[src/rtl/serdes_lane_reset_seq.sv]
// rtl/serdes_lane_reset_seq.sv - per-lane GTY TX/RX reset sequencer; retry/lock-loss stats built only with SERDES_RESET_STATS_EN
module serdes_lane_reset_seq #(
    parameter int LOCK_STABLE   = 1024,
    parameter int TX_SETTLE     = 256,
    parameter int RX_HOLD       = 64,
    parameter int ALIGN_TIMEOUT = 16384
) (
    input  logic       clk_156m25,
    input  logic       rst_n,
    input  logic       qpll_lock,
    input  logic       rx_comma_is_aligned,
    input  logic       force_reset,
    output logic       tx_reset,
    output logic       rx_reset,
    output logic       link_ready,
    output logic [7:0] retry_count,
    output logic [7:0] lock_loss_count,
    output logic [2:0] state
);
    localparam int MAX_A   = (LOCK_STABLE > TX_SETTLE) ? LOCK_STABLE : TX_SETTLE;
    localparam int MAX_B   = (RX_HOLD > ALIGN_TIMEOUT) ? RX_HOLD : ALIGN_TIMEOUT;
    localparam int MAX_ALL = (MAX_A > MAX_B) ? MAX_A : MAX_B;
    localparam int CW      = $clog2(MAX_ALL + 1);

    localparam logic [CW-1:0] LD_LOCK  = CW'(LOCK_STABLE - 1);
    localparam logic [CW-1:0] LD_TX    = CW'(TX_SETTLE - 1);
    localparam logic [CW-1:0] LD_ALIGN = CW'(ALIGN_TIMEOUT - 1);
    localparam logic [CW-1:0] LD_HOLD  = CW'(RX_HOLD - 1);

    typedef enum logic [2:0] {
        WAIT_LOCK = 3'd0,
        TX_SETTLE_ST = 3'd1,
        RX_ALIGN  = 3'd2,
        RX_RETRY  = 3'd3,
        UP        = 3'd4
    } state_t;

    state_t        st_q, st_d;
    logic [CW-1:0] cnt_q, cnt_d;
    logic          lock_m, lock_s, aligned_m, aligned_s;
    logic          busy;

    always_ff @(posedge clk_156m25 or negedge rst_n) begin
        if (!rst_n) begin
            lock_m    <= 1'b0;
            lock_s    <= 1'b0;
            aligned_m <= 1'b0;
            aligned_s <= 1'b0;
        end else begin
            lock_m    <= qpll_lock;
            lock_s    <= lock_m;
            aligned_m <= rx_comma_is_aligned;
            aligned_s <= aligned_m;
        end
    end

    // Lock loss and force_reset only apply once the lane has left WAIT_LOCK.
    assign busy = (st_q == TX_SETTLE_ST) || (st_q == RX_ALIGN) ||
                  (st_q == RX_RETRY) || (st_q == UP);

    always_comb begin
        st_d  = st_q;
        cnt_d = (cnt_q != '0) ? cnt_q - 1'b1 : cnt_q;
        if (busy && !lock_s) begin
            st_d = WAIT_LOCK;
        end else if (busy && force_reset) begin
            st_d = WAIT_LOCK;
        end else begin
            case (st_q)
                WAIT_LOCK: begin
                    if (!lock_s || force_reset) cnt_d = LD_LOCK;
                    else if (cnt_q == '0)       st_d  = TX_SETTLE_ST;
                end
                TX_SETTLE_ST: if (cnt_q == '0) st_d = RX_ALIGN;
                RX_ALIGN: begin
                    if (aligned_s)          st_d = UP;
                    else if (cnt_q == '0)   st_d = RX_RETRY;
                end
                RX_RETRY: if (cnt_q == '0) st_d = RX_ALIGN;
                UP:       if (!aligned_s)  st_d = RX_RETRY;
                default:  st_d = WAIT_LOCK;
            endcase
        end
        if (st_d != st_q) begin
            case (st_d)
                WAIT_LOCK:    cnt_d = LD_LOCK;
                TX_SETTLE_ST: cnt_d = LD_TX;
                RX_ALIGN:     cnt_d = LD_ALIGN;
                RX_RETRY:     cnt_d = LD_HOLD;
                default:      cnt_d = '0;
            endcase
        end
    end

    always_ff @(posedge clk_156m25 or negedge rst_n) begin
        if (!rst_n) begin
            st_q  <= WAIT_LOCK;
            cnt_q <= LD_LOCK;
        end else begin
            st_q  <= st_d;
            cnt_q <= cnt_d;
        end
    end

    always_ff @(posedge clk_156m25 or negedge rst_n) begin
        if (!rst_n) begin
            tx_reset   <= 1'b1;
            rx_reset   <= 1'b1;
            link_ready <= 1'b0;
            state      <= 3'd0;
        end else begin
            tx_reset   <= !busy;
            rx_reset   <= !((st_q == RX_ALIGN) || (st_q == UP));
            link_ready <= (st_q == UP);
            state      <= st_q;
        end
    end

`ifdef SERDES_RESET_STATS_EN
    logic       loss_evt;
    logic [7:0] retry_q, loss_q;

    // Counts are delayed one edge so they move together with the registered state.
    always_ff @(posedge clk_156m25 or negedge rst_n) begin
        if (!rst_n) begin
            loss_evt <= 1'b0;
            retry_q  <= 8'h00;
            loss_q   <= 8'h00;
        end else begin
            loss_evt <= busy && !lock_s;
            if ((st_q == RX_RETRY) && (state != RX_RETRY) && (retry_q != 8'hff))
                retry_q <= retry_q + 8'd1;
            if (loss_evt && (loss_q != 8'hff))
                loss_q <= loss_q + 8'd1;
        end
    end

    assign retry_count     = retry_q;
    assign lock_loss_count = loss_q;
`else
    assign retry_count     = 8'h00;
    assign lock_loss_count = 8'h00;
`endif
endmodule

[config.mk]
export PLATFORM = ihp-sg13g2
export DESIGN_NAME = serdes_lane_reset_seq
export DESIGN_NICKNAME = d
export VERILOG_FILES = /design/src/rtl/serdes_lane_reset_seq.sv
export SDC_FILE = /design/constraint.sdc
export NUM_CORES = 1
export LEC_CHECK = 0
export BUFFER_PORTS_ARGS = -buffer_cell sg13g2_buf_2
export CAP_MARGIN = 25
export CORE_AREA = 30 30 100 103
export DETAILED_ROUTE_END_ITERATION = 6
export DIE_AREA = 0 0 130 133
export PLACE_DENSITY = 0.79
export SYNTH_ARGS = -nofsm -noshare
export SYNTH_HDL_FRONTEND = slang
export SYNTH_SLANG_ARGS = --single-unit
[constraint.sdc]
create_clock -name clk_156m25 -period 1.3 [get_ports clk_156m25]
set_input_delay 0.26 -clock clk_156m25 [delete_from_list [all_inputs] [get_ports clk_156m25]]
set_output_delay 0.26 -clock clk_156m25 [all_outputs]
set_load 0.01 [all_outputs]
==> flow_metrics.env, run 1 <==
export IMPL_yosysUniqueCellTypes=29
export IMPL_nets=186
export IMPL_metal3_wire_length_mm=1.90
export IMPL_routed_via_count=1130
export IMPL_setup_viol=0
export IMPL_die_w_um=130
export IMPL_synth_flop_cell="dfrbpq_1"
export IMPL_final_util_pct=56.1
export IMPL_tritoncts_num_buffers=5
export IMPL_final_cell_area_mm2=0.00280
export IMPL_metal2_length_mm=2.43
export IMPL_h_tree_depth=2
export IMPL_layout_cells_most_common="dfrbpq_1"
export IMPL_final_replace_weighted_congestion=0.512
export IMPL_clkLatencyLatePin_ps=200
export IMPL_critical_path_peak_fanout=8
export IMPL_maxCapViolations=0
export IMPL_number_of_cells_on_the_worst_hold_path=1
export IMPL_synthesis_area_mm2=0.00258
export IMPL_postSynthRegisterBits=28
export IMPL_design_die_area_mm2=0.0173
export IMPL_area_delta_synth_final_pct=8.80
export IMPL_clock_tree_buffer_depth=2
export IMPL_ir_drop_mv=5.69
export IMPL_arrival_ps=1300
export IMPL_largest_net_degree_at_the_start_of_global_routing=9
export IMPL_final_critical_path_required_period_ps=1230
export IMPL_synth_sequential_area_ratio_pct=53.2
export IMPL_drt_iter0_drc=48
export IMPL_fin_tns_setup_ps=0
export IMPL_gr_usage_all_layers_pct=3.70
export IMPL_initial_antenna_violation_count=0
export IMPL_routedWlPerCell_um=25.4
export IMPL_place_hpwl_mm=3.61
export IMPL_ioPinCount=27
export IMPL_hold_class="in2reg"
export IMPL_maxUsedRoutingLayer="Metal4"
export IMPL_placement_io_buffers=10
export IMPL_placeableCoreArea_mm2=0.00500
export IMPL_wirelength_mm=4.55
export IMPL_cts_root_buffer_cell="buf_4"
export IMPL_number_of_optimization_iterations_in_the_first_detailed_route_pass=4
export IMPL_crit_path_start_kind="register"
export IMPL_drv_slew=0
export IMPL_min_period_over_period_pct=94.7
export IMPL_timing_clock_skew_ps=3.09
export IMPL_fanout_violations=0
export IMPL_synth_area_per_cell_um2=16.5
export IMPL_crit_path_end_kind="register"
export IMPL_tritoncts_clock_tree="built"
export IMPL_unrepaired_setup_endpoints_after_global_routing="false"
export IMPL_post_cts_repair_timing_setup_buffer_count=0
export IMPL_starting_density_pct=51.5
export IMPL_post_route_cells_drive_above_1_share_pct=14.0
export IMPL_p_per_area_mw_per_mm2=545
export IMPL_reg2regPathDepth=6
export IMPL_remaining_drc_errors=0
export IMPL_detail_route_antenna_nets=0
export IMPL_core_rowCount=19
export IMPL_tap_cell_count=0
export IMPL_tightest_slew_ps=246
export IMPL_synthesis_instances=156
export IMPL_maxClockFrequency_mhz=812
export IMPL_placed_cell_area_mm2=0.00272
export IMPL_result_of_the_run="finished, final reports clean"
export IMPL_clk_pin_slew_ps=50
export IMPL_die_y_um=133
export IMPL_clock_sink_count=28
export IMPL_layout_common_cells="dfrbpq_1 (28), o21ai_1 (23), tielo (16), buf_2 (13), nor2_1 (11)"
export IMPL_leakage_nw=148
export IMPL_timing_max_slew_rel_slack_pct=90.2
export IMPL_num_antenna_cells=0
export IMPL_synth_yosys_warnings=1
export IMPL_wl_metal4_um=223
export IMPL_required_time_of_the_critical_path_ps=1370
export IMPL_gr_total_overflow=0
export IMPL_first_global_vias=1106
export IMPL_worstSetupPathType="reg2reg"
export IMPL_finalHoldViolCount=0
export IMPL_global_route_wire_length_before_repair_mm=7.09
export IMPL_route_detailed_vias_per_inst=6.31
[per-layer routing]
metal | track usage, % | vias to the layer above
Metal5 | 0 | -
Metal4 | 0.0799 | 0
Metal3 | 5.67 | 54
Metal2 | 9.54 | 505
Metal1 | - | 571
[cell type report]
| type | instances | area [µm²] |
|---|---|---|
| Sequential cell | 28 | 1370 |
| Tie cell | 16 | 116 |
| Multi-Input combinational cell | 102 | 1030 |
| Timing Repair Buffer | 22 | 183 |
| Inverter | 6 | 32.7 |
| Fill cell | 275 | 2200 |
| Clock buffer | 5 | 72.6 |
[synthesized netlist by cell type (2+ instances only)]
master,number,area [µm²]
dfrbpq_1,28,1370
o21ai_1,23,209
buf_1,17,123
nor2_1,12,87.1
a21oi_1,8,72.6
nand2_1,8,58.1
nor3_1,8,72.6
and2_1,7,63.5
inv_1,6,32.7
nor2b_1,4,36.3
xor2_1,4,58.1
and3_1,3,38.1
and4_1,3,43.5
nand2b_1,3,27.2
nand3_1,3,27.2
a22oi_1,2,21.7
mux2_1,2,36.3
nand4_1,2,21.8
nor4_2,2,43.5
xnor2_1,2,29.0
[sequential cells by signal, summed over array words and instances, names as in the netlist]
name and count:
lock_s 1, cnt_q 15, st_q 3, lock_m 1
tx_reset 1, rx_reset 1, state 3, aligned_s 1
link_ready 1, aligned_m 1
[critical path: stages, from the launching register on]
cell and delay [ps]:
dfrbpq_1 220, nor2b_2 170, nand2_1 180, nor4_2 190, nand2b_1 120, buf_2 130, o21ai_1 90
[where the power goes]
group / internal (mW) / total (mW) / switching (mW)
clock network: 0.142 / 0.311 / 0.169
registers: 1.16 / 1.17 / 0.00335
logic: 0.0118 / 0.0482 / 0.0364
[per-stage QoR]
| step | power [mW] | cells | setup WS [ps] | hold WS (ps) |
|---|---|---|---|---|
| after floorplan | 1.22 | 171 | 219 | 184 |
| after detailed placement | 1.23 | 174 | 93.1 | 187 |
| after global placement | 1.23 | 174 | 137 | 187 |
| after global routing | 1.57 | 179 | 16.1 | 126 |
| after CTS | 1.53 | 179 | 72.3 | 138 |
| final | 1.53 | 179 | 68.9 | 145 |
[kinds of logic (layout without fill, tap and decap cells)]
| group | Yosys count | count (layout) | synth area share [%] |
|---|---|---|---|
| and+or+nand+nor | 60 | 60 | 22.5 |
| AOI/OAI and AO/OA | 34 | 34 | 12.3 |
| DFF | 28 | 28 | 53.2 |
| buffers and inverters | 25 | 33 | 6.97 |
| xor gates and xnor gates | 6 | 6 | 3.38 |
| muxes | 2 | 2 | 1.41 |
| other | 1 | 16 | 0.282 |
[timing repair]
action	in CTS	in global routing
hold buffers	0	0
resized for setup	0	4
hold endpoints to repair	0	0
endpoints found under the setup margin	0	7
[final timing paths]
kind	startpoint	endpoint	slack, ps
hold / removal	qpll_lock	lock_m	150
setup reg to reg	cnt_q[9]	cnt_q[9]	70
max in group asynchronous	rst_n	cnt_q[1]	710
setup / recovery	cnt_q[9]	cnt_q[9]	70
min in group asynchronous	rst_n	aligned_s	290
hold reg to reg	lock_m	lock_s	200
Note: power is estimated with default switching activity, not from simulation.
==> run 2, diff against run 1 <==
- CORE_AREA: 30 30 100 103 -> 30 30 119 100
- DIE_AREA: 0 0 130 133 -> 0 0 149 130
- PLACE_DENSITY: 0.79 -> 0.67
==> flow_metrics.env, run 2 (synthesized netlist as in run 1, its figures left out) <==
export IMPL_routed_via_count=1110
export IMPL_reg2regPathDepth=6
export IMPL_timing_hold_worst_start="qpll_lock"
export IMPL_remaining_drc_errors=0
export IMPL_fanout_violations=0
export IMPL_tightest_slew_ps=221
export IMPL_nets=189
export IMPL_post_place_ws_ps=54.0
export IMPL_top_register="cnt_q"
export IMPL_required_time_of_the_critical_path_ps=1370
export IMPL_initial_antenna_violation_count=0
export IMPL_ir_drop_mv=4.09
export IMPL_place_hpwl_mm=3.65
export IMPL_tap_cell_count=0
export IMPL_route_detailed_vias_per_inst=6.10
export IMPL_p_per_area_mw_per_mm2=539
export IMPL_metal2_length_mm=2.60
export IMPL_worstSetupPathType="reg2reg"
export IMPL_starting_density_pct=42.9
export IMPL_metal3_wire_length_mm=1.92
export IMPL_final_critical_path_required_period_ps=1190
export IMPL_largest_net_degree_at_the_start_of_global_routing=9
export IMPL_num_antenna_cells=0
export IMPL_final_fill_count=371
export IMPL_finalHoldViolCount=0
export IMPL_crit_reg2reg_launch="cnt_q[4]"
export IMPL_maxClockFrequency_mhz=838
export IMPL_flip_flop_count_of_the_largest_register_after_layout=15
export IMPL_wl_metal4_um=92
export IMPL_die_w_um=149
export IMPL_layout_common_cells="dfrbpq_1 (28), o21ai_1 (23), tielo (16), buf_2 (12), buf_1 (12)"
export IMPL_min_period_over_period_pct=91.8
export IMPL_timing_max_slew_rel_slack_pct=91.2
export IMPL_final_replace_weighted_congestion=0.506
export IMPL_setup_viol=0
export IMPL_maxCapViolations=0
export IMPL_layout_top_registers="cnt_q (15), st_q (3), state (3)"
export IMPL_placement_io_buffers=10
export IMPL_min_delay_worst_endpoint="lock_m"
export IMPL_arrival_ps=1260
export IMPL_critical_path_peak_fanout=7
export IMPL_number_of_cells_on_the_worst_hold_path=1
export IMPL_cts_root_buffer_cell="buf_4"
export IMPL_r2r_end="cnt_q[11]"
export IMPL_h_tree_depth=2
export IMPL_setup_ws_ps=106
export IMPL_crit_path_end_kind="register"
export IMPL_ioPinCount=27
export IMPL_layout_cells_most_common="dfrbpq_1"
export IMPL_timing_clock_skew_ps=6.62
export IMPL_hold_class="in2reg"
export IMPL_drv_slew=0
export IMPL_result_of_the_run="finished, final reports clean"
export IMPL_global_route_wire_length_before_repair_mm=7.15
export IMPL_tritoncts_clock_tree="built"
export IMPL_design_die_area_mm2=0.0194
export IMPL_gr_total_overflow=0
export IMPL_clk_pin_slew_ps=50
export IMPL_area_delta_synth_final_pct=9.79
export IMPL_core_rowCount=18
export IMPL_detail_route_antenna_nets=0
export IMPL_gr_usage_all_layers_pct=3.28
export IMPL_placeableCoreArea_mm2=0.00601
export IMPL_wirelength_mm=4.62
export IMPL_clkLatencyLatePin_ps=200
export IMPL_clock_sink_count=28
export IMPL_number_of_optimization_iterations_in_the_first_detailed_route_pass=4
export IMPL_final_util_pct=47.1
export IMPL_die_y_um=130
export IMPL_routedWlPerCell_um=25.4
export IMPL_drt_iter0_drc=29
export IMPL_leakage_nw=206
export IMPL_first_global_vias=1156
export IMPL_clock_tree_buffer_depth=2
export IMPL_post_route_cells_drive_above_1_share_pct=13.2
export IMPL_tritoncts_num_buffers=5
export IMPL_reg2reg_setup_slack_ps=110
export IMPL_crit_path_start_kind="register"
==> run 2: report_power, final <==
| part | switching (mW) | internal [mW] | total, mW |
|---|---|---|---|
| registers | 0.00441 | 1.17 | 1.17 |
| logic | 0.0352 | 0.0128 | 0.0480 |
| clock network | 0.166 | 0.142 | 0.308 |
| total | 0.205 | 1.32 | 1.53 |
==> run 2: layout make-up <==
type                       count  area (µm²)  area share (%)
tie                           16         116            4.11
clock buffer                   5        72.6            2.57
multi-input combinational    102        1030            36.2
sequential                    28        1370            48.5
inverter                       6        32.7            1.15
timing repair buffer          25         210            7.44
==> run 2: repair_timing <==
action / 4_1_cts / 5_1_grt
setup buffers: 0 / 2
setup endpoints to repair: 0 / 12
hold buffers: 0 / 0
gates resized for setup: 0 / 3
hold endpoints to repair: 0 / 0
==> run 2: worst max path at each step <==
stage / from / end / cells after the start
2_1_floorplan: cnt_q[0] / cnt_q[1] / 6
3_3_place_gp: cnt_q[0] / cnt_q[9] / 6
3_5_place_dp: cnt_q[4] / cnt_q[0] / 6
4_1_cts: cnt_q[4] / cnt_q[0] / 6
5_1_grt: cnt_q[0] / cnt_q[11] / 6
6_report: cnt_q[4] / cnt_q[11] / 6
==> run 2: through the flow <==
| stage | hold slack (ps) | cells | cell area [µm²] | setup TNS (ps) | total power [mW] |
|---|---|---|---|---|---|
| after detailed placement | 186 | 175 | 2730 | 0 | 1.23 |
| after global routing | 132 | 182 | 2830 | -6.37 | 1.56 |
| after CTS | 142 | 180 | 2810 | 0 | 1.53 |
| after global placement | 187 | 175 | 2730 | 0 | 1.23 |
| after floorplan | 184 | 171 | 2690 | 0 | 1.22 |
| final | 151 | 182 | 2830 | 0 | 1.53 |
==> run 2: critical path: stages, from the launching register on <==
cell and delay (ps):
dfrbpq_1 230, and4_1 230, nand3_1 140, nor4_2 100, buf_1 190, nand2_2 110, o21ai_1 60
==> run 2: routing by layer <==
metal   up-vias  GRT usage (%)  share of wire [%]
Metal5        -              0                  0
Metal4        0         0.0226                2.0
Metal3       24           5.12                 42
Metal2      505           8.29                 56
Metal1      581              -                  -
==> run 3, diff against run 2 <==
- clock period: 1.3 -> 1.35 ns (I/O delays scaled with it)
==> flow_metrics.env, run 3 (synthesized netlist as in run 1, its figures left out) <==
export IMPL_result_of_the_run="finished, final reports clean"
export IMPL_placement_io_buffers=10
export IMPL_p_per_area_mw_per_mm2=528
export IMPL_cp_cell_sequence="and4_1, nand2_1, nor4_2, nand2b_1, buf_2, o21ai_1"
export IMPL_remaining_drc_errors=0
export IMPL_drv_slew=0
export IMPL_clkLatencyLatePin_ps=200
export IMPL_final_util_pct=46.4
export IMPL_routedWlPerCell_um=23.4
export IMPL_post_route_cells_drive_above_1_share_pct=12.4
export IMPL_nets=185
export IMPL_post_cts_repair_timing_setup_buffer_count=0
export IMPL_crit_path_end_kind="register"
export IMPL_final_fill_count=370
export IMPL_cts_hold_buf=0
export IMPL_unrepaired_setup_endpoints_after_global_routing="false"
export IMPL_global_route_wire_length_before_repair_mm=6.57
export IMPL_final_critical_path_required_period_ps=1220
export IMPL_h_tree_depth=2
export IMPL_gr_total_overflow=0
export IMPL_maxCapViolations=0
export IMPL_ioPinCount=27
export IMPL_first_global_vias=1083
export IMPL_required_time_of_the_critical_path_ps=1430
export IMPL_timing_max_slew_rel_slack_pct=89.3
export IMPL_timing_clock_skew_ps=4.69
export IMPL_die_w_um=149
export IMPL_number_of_optimization_iterations_in_the_first_detailed_route_pass=4
export IMPL_placed_cell_area_mm2=0.00271
export IMPL_design_die_area_mm2=0.0194
export IMPL_drt_iter0_drc=19
export IMPL_setup_ws_ps=127
export IMPL_top_register="cnt_q"
export IMPL_final_replace_weighted_congestion=0.505
export IMPL_place_hpwl_mm=3.32
export IMPL_post_place_ws_ps=144
export IMPL_worstSetupPathType="reg2reg"
export IMPL_number_of_cells_on_the_worst_hold_path=1
export IMPL_detail_route_antenna_nets=0
export IMPL_route_detailed_vias_per_inst=5.99
export IMPL_metal2_length_mm=2.26
export IMPL_reg2reg_setup_slack_ps=130
export IMPL_gr_usage_all_layers_pct=3.03
export IMPL_hold_class="in2reg"
export IMPL_cp_slowest_stage_delay_ps=240
export IMPL_wirelength_mm=4.17
export IMPL_tap_cell_count=0
export IMPL_maxClockFrequency_mhz=818
export IMPL_register_area_mm2=0.00137
export IMPL_wl_metal4_um=19
export IMPL_min_period_over_period_pct=90.6
export IMPL_placeableCoreArea_mm2=0.00601
export IMPL_maxUsedRoutingLayer="Metal4"
export IMPL_cp_slowest_cell="dfrbpq_1"
export IMPL_tritoncts_clock_tree="built"
export IMPL_cts_root_buffer_cell="buf_4"
export IMPL_fanout_violations=0
export IMPL_largest_delay_contributor_family_on_the_critical_path="simple AND/OR/NAND/NOR gates"
export IMPL_layout_common_cells="dfrbpq_1 (28), o21ai_1 (23), tielo (16), buf_2 (13), nor2_1 (12)"
export IMPL_core_rowCount=18
export IMPL_num_antenna_cells=0
export IMPL_clk_pin_slew_ps=50
export IMPL_r2r_end="cnt_q[9]"
export IMPL_leakage_nw=209
export IMPL_starting_density_pct=42.9
export IMPL_finalPower_mw=1.47
export IMPL_die_y_um=130
export IMPL_min_delay_worst_endpoint="aligned_m"
export IMPL_tritoncts_num_buffers=5
export IMPL_clock_tree_buffer_depth=2
export IMPL_critical_path_peak_fanout=8
export IMPL_largest_net_degree_at_the_start_of_global_routing=9
export IMPL_flip_flop_count_of_the_largest_register_after_layout=15
export IMPL_tightest_slew_ps=268
export IMPL_final_cell_area_mm2=0.00279
export IMPL_reg2regPathDepth=6
export IMPL_clock_sink_count=28
export IMPL_crit_path_start_kind="register"
export IMPL_multi_input_gate_area_mm2=0.00102
export IMPL_crit_reg2reg_launch="cnt_q[0]"
export IMPL_fin_tns_setup_ps=0
export IMPL_layout_top_registers="cnt_q (15), st_q (3), state (3)"
export IMPL_area_delta_synth_final_pct=8.17
export IMPL_timing_hold_worst_start="rx_comma_is_aligned"
export IMPL_crit_buf_inv=1
export IMPL_metal3_wire_length_mm=1.90
export IMPL_initial_antenna_violation_count=0
export IMPL_arrival_ps=1310
export IMPL_setup_viol=0
export IMPL_finalHoldViolCount=0
export IMPL_cts_resized_gates=0
export IMPL_layout_cells_most_common="dfrbpq_1"
export IMPL_ir_drop_mv=2.99
export IMPL_routed_via_count=1067
run 3: report_power, final:
part | total (mW) | internal (mW) | switching (mW)
registers | 1.13 | 1.12 | 0.00429
clock network | 0.300 | 0.137 | 0.163
logic | 0.0441 | 0.0113 | 0.0328
total | 1.47 | 1.27 | 0.200
run 3: through the flow:
| step | hold slack, ps | instances |
|---|---|---|
| 2_1_floorplan | 184 | 171 |
| 3_3_place_gp | 186 | 173 |
| 3_5_place_dp | 185 | 173 |
| 4_1_cts | 148 | 178 |
| 5_1_grt | 136 | 178 |
| 6_report | 157 | 178 |
run 3: how the worst max path moves through the flow:
stage	startpoint	end	cells after the start
detailed placement	cnt_q[3]	cnt_q[1]	6
floorplan	cnt_q[0]	cnt_q[1]	6
CTS	cnt_q[3]	cnt_q[9]	6
global placement	cnt_q[0]	cnt_q[9]	6
global route	cnt_q[3]	cnt_q[2]	6
finish	cnt_q[0]	cnt_q[9]	6
run 3: final cells by class:
type | count | share of cell area (%)
Inverter | 6 | 1.17
Timing Repair Buffer | 21 | 6.32
Tie cell | 16 | 4.17
Sequential cell | 28 | 49.2
Clock buffer | 5 | 2.60
Multi-Input combinational cell | 102 | 36.5
run 3: routing by layer:
metal,track usage (%),up-vias
Metal5,0,-
Metal1,-,573
Metal3,4.97,6
Metal4,0,0
Metal2,7.38,488
